## config.mk

```make
export PLATFORM = ihp-sg13g2
export DESIGN_NAME = seq_div_18bits
export DESIGN_NICKNAME = d
export VERILOG_FILES = /design/src/rtl/seq_div_18bits.sv
export SDC_FILE = /design/constraint.sdc
export NUM_CORES = 1
export LEC_CHECK = 0
export BUFFER_PORTS_ARGS = -buffer_cell sg13g2_buf_4
export CELL_PAD_IN_SITES_DETAIL_PLACEMENT = 1
export CELL_PAD_IN_SITES_GLOBAL_PLACEMENT = 1
export CORE_MARGIN = 20
export CORE_UTILIZATION = 40
export DETAILED_ROUTE_END_ITERATION = 12
export MAX_ROUTING_LAYER = Metal4
export PLACE_DENSITY = 0.75
export SYNTH_ARGS = -nofsm -noshare
export SYNTH_HDL_FRONTEND = slang
export SYNTH_SLANG_ARGS = --single-unit
```

## constraint.sdc

```tcl
create_clock -name clk -period 2.4 [get_ports clk]
set_clock_uncertainty 0.2 [all_clocks]
set_input_delay 0.24 -clock clk [delete_from_list [all_inputs] [get_ports clk]]
set_output_delay 0.24 -clock clk [all_outputs]
set_load 0.01 [all_outputs]
```

## src/rtl/seq_div_18bits.sv

```systemverilog
// Unsigned iterative restoring divider: one quotient bit per cycle from a
// ripple-borrow trial subtraction, valid/ready on both ends, one op in flight.
module seq_div_18bits #(
    parameter int WIDTH = 18
) (
    input  logic             clk,
    input  logic             rst_n,
    input  logic             in_valid,
    output logic             in_ready,
    input  logic [WIDTH-1:0] dividend,
    input  logic [WIDTH-1:0] divisor,
    output logic             out_valid,
    input  logic             out_ready,
    output logic [WIDTH-1:0] quotient,
    output logic [WIDTH-1:0] remainder,
    output logic             div_by_zero
);
    localparam int CW = $clog2(WIDTH);

    typedef enum logic [1:0] {IDLE, CALC, DONE} state_t;

    state_t           state_q, state_d;
    logic [CW-1:0]    cnt_q, cnt_d;
    logic [WIDTH-1:0] q_q, q_d;
    logic [WIDTH-1:0] r_q, r_d;
    logic [WIDTH-1:0] dsr_q, dsr_d;
    logic             dbz_q, dbz_d;

    // The partial remainder is always below the divisor, so its top bit is
    // constant zero and only WIDTH bits are stored.
    logic [WIDTH:0]   shift_a;
    logic [WIDTH:0]   brw;
    logic [WIDTH-1:0] diff;
    logic             borrow_out;

    assign shift_a = {r_q, q_q[WIDTH-1]};
    assign brw[0]  = 1'b0;

    generate
        for (genvar gi = 0; gi < WIDTH; gi++) begin : g_sub
            assign diff[gi]    = shift_a[gi] ^ dsr_q[gi] ^ brw[gi];
            assign brw[gi+1]   = (~shift_a[gi] & dsr_q[gi])
                               | (~(shift_a[gi] ^ dsr_q[gi]) & brw[gi]);
        end
    endgenerate

    // Top subtrahend bit is zero, so the final borrow stage collapses.
    assign borrow_out = ~shift_a[WIDTH] & brw[WIDTH];

    always_comb begin
        state_d = state_q;
        cnt_d   = cnt_q;
        q_d     = q_q;
        r_d     = r_q;
        dsr_d   = dsr_q;
        dbz_d   = dbz_q;
        case (state_q)
            IDLE: begin
                if (in_valid) begin
                    dsr_d = divisor;
                    if (divisor == '0) begin
                        q_d     = '1;
                        r_d     = dividend;
                        dbz_d   = 1'b1;
                        state_d = DONE;
                    end else begin
                        q_d     = dividend;
                        r_d     = '0;
                        cnt_d   = CW'(WIDTH - 1);
                        state_d = CALC;
                    end
                end
            end
            CALC: begin
                q_d = {q_q[WIDTH-2:0], ~borrow_out};
                r_d = borrow_out ? shift_a[WIDTH-1:0] : diff;
                if (cnt_q == '0) begin
                    state_d = DONE;
                end else begin
                    cnt_d = cnt_q - 1'b1;
                end
            end
            DONE: begin
                if (out_ready) begin
                    dbz_d   = 1'b0;
                    state_d = IDLE;
                end
            end
            default: state_d = IDLE;
        endcase
    end

    always_ff @(posedge clk or negedge rst_n) begin
        if (!rst_n) begin
            state_q <= IDLE;
            cnt_q   <= '0;
            q_q     <= '0;
            r_q     <= '0;
            dsr_q   <= '0;
            dbz_q   <= 1'b0;
        end else begin
            state_q <= state_d;
            cnt_q   <= cnt_d;
            q_q     <= q_d;
            r_q     <= r_d;
            dsr_q   <= dsr_d;
            dbz_q   <= dbz_d;
        end
    end

    assign in_ready    = (state_q == IDLE);
    assign out_valid   = (state_q == DONE);
    assign quotient    = q_q;
    assign remainder   = r_q;
    assign div_by_zero = dbz_q;
endmodule
```

# Yosys cells after proc, flatten, opt, wreduce, memory -nomap -nowiden
# Cells that the tools add are included.
[totals]
reg_bits = 62
input_bits = 40
output_inout_bits = 39
wordCells = 170
[classes]
n_addsub = 1
eq_ne = 8
n_mux = 20
bitwise = 125
reduce_logical = 10
[ops]
columns = ["cell", "n"]
rows = [
  ["two-way mux 18 bit", 5],
  ["one-hot mux 18 bit (2 select lines)", 2],
  ["NOT 1 bit", 37],
  ["AND 1 bit", 36],
  ["XOR 1 bit", 35],
  ["zero test 18 bit", 1],
  ["OR 1 bit", 17],
  ["two-way mux 5 bit", 3],
  ["one-hot mux 5 bit (2 select lines)", 1],
  ["two-way mux 2 bit", 4],
  ["inequality test 2 bit (second input constant)", 4],
  ["AND reduction 4 bit", 2],
  ["one-hot mux 2 bit (3 select lines)", 1],
  ["zero test 5 bit", 1],
  ["subtractor 5 x 1 -> 5 bit (second input constant)", 1],
  ["inequality test 2 x 1 -> 1 bit (second input constant)", 2],
  ["AND reduction 2 bit", 2],
  ["nonzero test 2 bit", 2],
  ["two-way mux 1 bit", 3],
  ["AND reduction 3 bit", 1],
  ["equality test 2 x 1 -> 1 bit (second input constant)", 1],
  ["equality test 2 bit (second input constant)", 1],
  ["zero test 2 bit", 1],
  ["one-hot mux 1 bit (2 select lines)", 1],
]

# Longest topological paths before layout
[depth]
word_depth = 39
mapped_depth = 13

# Worst setup path before layout
# No wires, ideal clock.
[synth_path]
path_kind = "reg-to-reg"
start = "reg r_q[12] (netlist: remainder[12])"
end = "reg r_q[13] (netlist: remainder[13])"
setup_ps = 117
arrival_time_ps = 1473
required_ps = 2083
path_slack_ps = 610
stages_incl_launch_ff = 12
n_path_buf = 2
period_less_slack_ps = 1790
path_cell_list = "dfrbpq_1 > buf_8 > nand2b_1 > o21ai_1 > nor3_1 > a221oi_1 > a21o_1 > a21oi_2 > a21o_2 > buf_8 > or4_1 > and3_1"
[synth_between]
elab_chain_cells = 15
elab_cells_between_ends = 18
[synth_rtl]
columns = ["element", "line_no", "rtl"]
rows = [
  ["from (decl)", "25", "logic [WIDTH-1:0] r_q, r_d;"],
  ["from (signal assigned)", "105", "r_q <= r_d;"],
  ["XOR 1 bit", "41, 43", ""],
  ["NOT 1 bit", "43", "| (~(shift_a[gi] ^ dsr_q[gi]) & brw[gi]);"],
  ["AND 1 bit", "43", ""],
  ["OR 1 bit", "43", ""],
  ["AND 1 bit", "43", ""],
  ["OR 1 bit", "43", ""],
  ["AND 1 bit", "43", ""],
  ["OR 1 bit", "43", ""],
  ["AND 1 bit", "43", ""],
  ["OR 1 bit", "43", ""],
  ["AND 1 bit", "43", ""],
  ["OR 1 bit", "43", ""],
  ["AND 1 bit", "48", "assign borrow_out = ~shift_a[WIDTH] & brw[WIDTH];"],
  ["two-way mux 18 bit (*)", "76", "r_d = borrow_out ? shift_a[WIDTH-1:0] : diff;"],
  ["one-hot mux 18 bit (2 select lines) (*)", "57", "case (state_q)"],
]
# Mark *: on every way between the ends. The rest lies on a longest branch, timed or not.
# A chain may end at the register's enable or synchronous reset.

# Worst setup path in the final report
[layout_path]
start = "reg r_q[5] (netlist: remainder[5])"
end = "reg r_q[5] (netlist: remainder[5])"
[layout_between]
elab_chain_cells = 29
elab_cells_between_ends = 31
[layout_rtl]
columns = ["element", "line_no"]
rows = [
  ["XOR 1 bit", "43"],
  ["NOT 1 bit", "43"],
  ["AND 1 bit", "43"],
  ["OR 1 bit (*)", "43"],
  ["AND 1 bit (*)", "43"],
  ["OR 1 bit (*)", "43"],
  ["AND 1 bit (*)", "43"],
  ["OR 1 bit (*)", "43"],
  ["[13 not listed]", "-"],
  ["OR 1 bit (*)", "43"],
  ["AND 1 bit (*)", "43"],
  ["OR 1 bit (*)", "43"],
  ["AND 1 bit (*)", "43"],
  ["OR 1 bit (*)", "43"],
  ["AND 1 bit (*)", "48"],
  ["two-way mux 18 bit (*)", "76"],
  ["one-hot mux 18 bit (2 select lines) (*)", "57"],
]
# Marked as above.

==> results.sh <==
export IMPL_rows=35
export IMPL_final_cell_mix="79 x buf_4, 62 x dfrbpq_1, 51 x buf_1"
export IMPL_avgSynthCellArea_sq_um=15.0
export IMPL_grt_pass1_vias=4518
export IMPL_pin_count=79
export IMPL_gp_congestion=0.661
export IMPL_synth_net_count=545
export IMPL_seq_power_share_pct=38.4
export IMPL_die_h_microns=178
export IMPL_hpwl_microns=15500
export IMPL_fmax_ghz=0.444
export IMPL_coreArea_sq_um=18200
export IMPL_peakVddDrop_mv=4.45
export IMPL_drt_iter0_drc=219
export IMPL_portBuffers=78
export IMPL_required_ps=2410
export IMPL_status="complete, but fails checks"
export IMPL_antenna_left=0
export IMPL_slew_headroom_pct=81.1
export IMPL_initial_core_util_pct=41.7
export IMPL_internal_power_mw=4.22
export IMPL_cts_tree="built"
export IMPL_crit_path_end_kind="flip-flop"
export IMPL_tightest_slew_ps=474
export IMPL_synth_ff_type="dfrbpq_1"
export IMPL_arrival_ps=2260
export IMPL_grt_pass1_wl_microns=31900
export IMPL_ys_ff_latch=62
export IMPL_antenna_found_initial=0
export IMPL_p_leak_nw=538
export IMPL_power_frac_comb_pct=49.4
export IMPL_finalSetupViolations=0
export IMPL_numCtsBuffers=17
export IMPL_startpoint="remainder[5]$_DFFE_PN0P_"
export IMPL_power_mw=6.73
export IMPL_drv_slew=0
export IMPL_nWellTaps=0
export IMPL_swShare_pct=37.2
export IMPL_overflow=0
export IMPL_r2r_start="remainder[5]$_DFFE_PN0P_"
export IMPL_maxCapViolations=0
export IMPL_avgViaCountPerCell=6.61
export IMPL_syn_inst=505
export IMPL_synth_sequential_area_ratio_pct=40.1
export IMPL_drv_fanout=1
export IMPL_wirelength_microns=20500
export IMPL_cts_sinks=62
export IMPL_clock_power_share_pct=12.2
export IMPL_period_needed_ps=2250
export IMPL_setup_ws_ps=147
export IMPL_p_sw_mw=2.51
export IMPL_htree_levels=4
export IMPL_cts_root_buf="buf_4"
export IMPL_hold_viol_final=0
export IMPL_final_common_cell="buf_4"
export IMPL_grt_max_degree=17
export IMPL_cts_buffer_depth=2
export IMPL_syn_to_final_growth_pct=27.8
export IMPL_critical_path_class="flip-flop to flip-flop"
export IMPL_worstHoldStart="dividend[17]"
export IMPL_rsz0062_at_grt="yes"
export IMPL_clkLatencyLatePin_ps=330
export IMPL_post_place_ws_ps=172
export IMPL_vias=4299
export IMPL_yosysUniqueCellTypes=35
export IMPL_cts_reportedPaths_clkPinSlew_ps=30
export IMPL_crit_fanout=7
export IMPL_whs_ps=38.3
export IMPL_drt_pass1_iter_count=4
export IMPL_wire_per_inst_microns=31.5
export IMPL_drive_gt1_share_pct=16.8
export IMPL_grtUsageTotal_pct=12.4
export IMPL_antenna_cells=0
export IMPL_drc=0
export IMPL_cp_start_kind="flip-flop"
export IMPL_period_share_pct=93.9
export IMPL_ys_warn_count=1
export IMPL_die_w_microns=178
export IMPL_synth_area_sq_um=7580
export IMPL_dieArea_sq_um=31600
export IMPL_hold_path_class="primary input to flip-flop"
export IMPL_power_density_nw_per_um2=695
export IMPL_violations="fanout limit"
export IMPL_num_nets_final=690
logic make-up (layout without fill, tap and decap cells):
family / count (synthesis) / after routing / synth area share, %
buf+inv: 68 / 213 / 7.61
flops: 62 / 62 / 40.1
simple gates: 202 / 202 / 24.5
mux: 11 / 11 / 2.63
xor+xnor: 22 / 22 / 4.21
compound gates: 140 / 140 / 20.9
through the flow:
stage | util [%] | setup TNS [ps] | instances | instance area (sq um)
2_1_floorplan | - | 0 | 505 | 7580
3_3_place_gp | 47.5 | 0 | 589 | 8630
3_5_place_dp | 47.5 | 0 | 589 | 8630
4_1_cts | 53.1 | 0 | 646 | 9650
5_1_grt | 53.3 | -69.7 | 650 | 9690
6_report | 53.3 | 0 | 650 | 9690
power by group through the flow:
| stage | sequential, mW | combinational (mW) | clock, mW |
|---|---|---|---|
| floorplan | 2.43 | 2.40 | 0 |
| global placement | 2.57 | 3.10 | 0 |
| detailed placement | 2.59 | 3.21 | 0 |
| CTS | 2.58 | 3.28 | 0.832 |
| global route | 2.64 | 3.65 | 0.874 |
| finish | 2.58 | 3.33 | 0.819 |
cells in the mapped netlist (2+ instances only):
| library cell | count | area [sq um] |
|---|---|---|
| dfrbpq_1 | 62 | 3040 |
| o21ai_1 | 48 | 435 |
| nor3_1 | 43 | 390 |
| nor2_1 | 38 | 276 |
| a221oi_1 | 30 | 435 |
| buf_1 | 29 | 210 |
| a21o_1 | 28 | 356 |
| nand2_1 | 28 | 203 |
| inv_1 | 25 | 136 |
| nor2b_1 | 21 | 191 |
| a22oi_1 | 16 | 174 |
| xnor2_1 | 15 | 218 |
| a21oi_1 | 14 | 127 |
| and2_1 | 12 | 109 |
| mux2_1 | 11 | 200 |
| nand2b_1 | 11 | 99.8 |
| nand3_1 | 10 | 90.7 |
| nor4_1 | 9 | 98.0 |
| and3_1 | 8 | 102 |
| xor2_1 | 7 | 102 |
| buf_8 | 6 | 142 |
| or3_1 | 6 | 76.2 |
| buf_2 | 5 | 45.4 |
| a21oi_2 | 3 | 43.5 |
| buf_4 | 3 | 43.5 |
| nand4_1 | 3 | 32.7 |
| nor4_2 | 3 | 65.3 |
| or4_1 | 3 | 43.5 |
| nand3b_1 | 2 | 25.4 |
final cells by class:
type                       count  area, sq um
sequential                    62         3040
fill                        1225         8480
timing repair buffer         169         2140
clock inverter                 2         10.9
clock buffer                  17          392
multi-input combinational    375         3970
inverter                      25          136
path summary, 6_finish.rpt:
check,to,slack [ps],depth (start not counted)
setup / recovery,remainder[5]$_DFFE_PN0P_,150,10
hold / removal,remainder[17]$_DFFE_PN0P_,40,4
min in group asynchronous,quotient[2]$_DFFE_PN0P_,290,2
max in group asynchronous,remainder[16]$_DFFE_PN0P_,1150,4
setup reg to reg,remainder[5]$_DFFE_PN0P_,150,10
hold reg to reg,cnt_q[3]$_DFFE_PN0P_,110,2
layer usage:
layer | vias to the layer above | global-route usage (%) | wire length (microns)
Metal3 | 97 | 12.8 | 8360
Metal5 | - | - | 0
Metal4 | 0 | 0.174 | 502
Metal2 | 2044 | 24.0 | 11600
Metal1 | 2158 | - | -
worst max-delay path, cell delays in order (launching register included):
cell      delay, ps
dfrbpq_1        280
xor2_1          180
nor4_1           90
nor4_2          130
nand3_1         250
nand3_1         190
nand2_2         150
buf_1           190
a221oi_1        260
xnor2_1         140
o21ai_1          70
flip-flops by register name (all words and copies together), names as in the netlist:
signal,cells
state_q,2
quotient,18
dsr_q,18
div_by_zero,1
cnt_q,5
remainder,18
what timing repair did:
item                                   4_1_cts  5_1_grt
setup endpoints to repair                    0       11
setup buffers                                0        4
gates resized for setup                      0        1
endpoints found under the hold margin       41        0
hold buffers                                38        0
No activity file was read; power rests on OpenSTA's default activity.
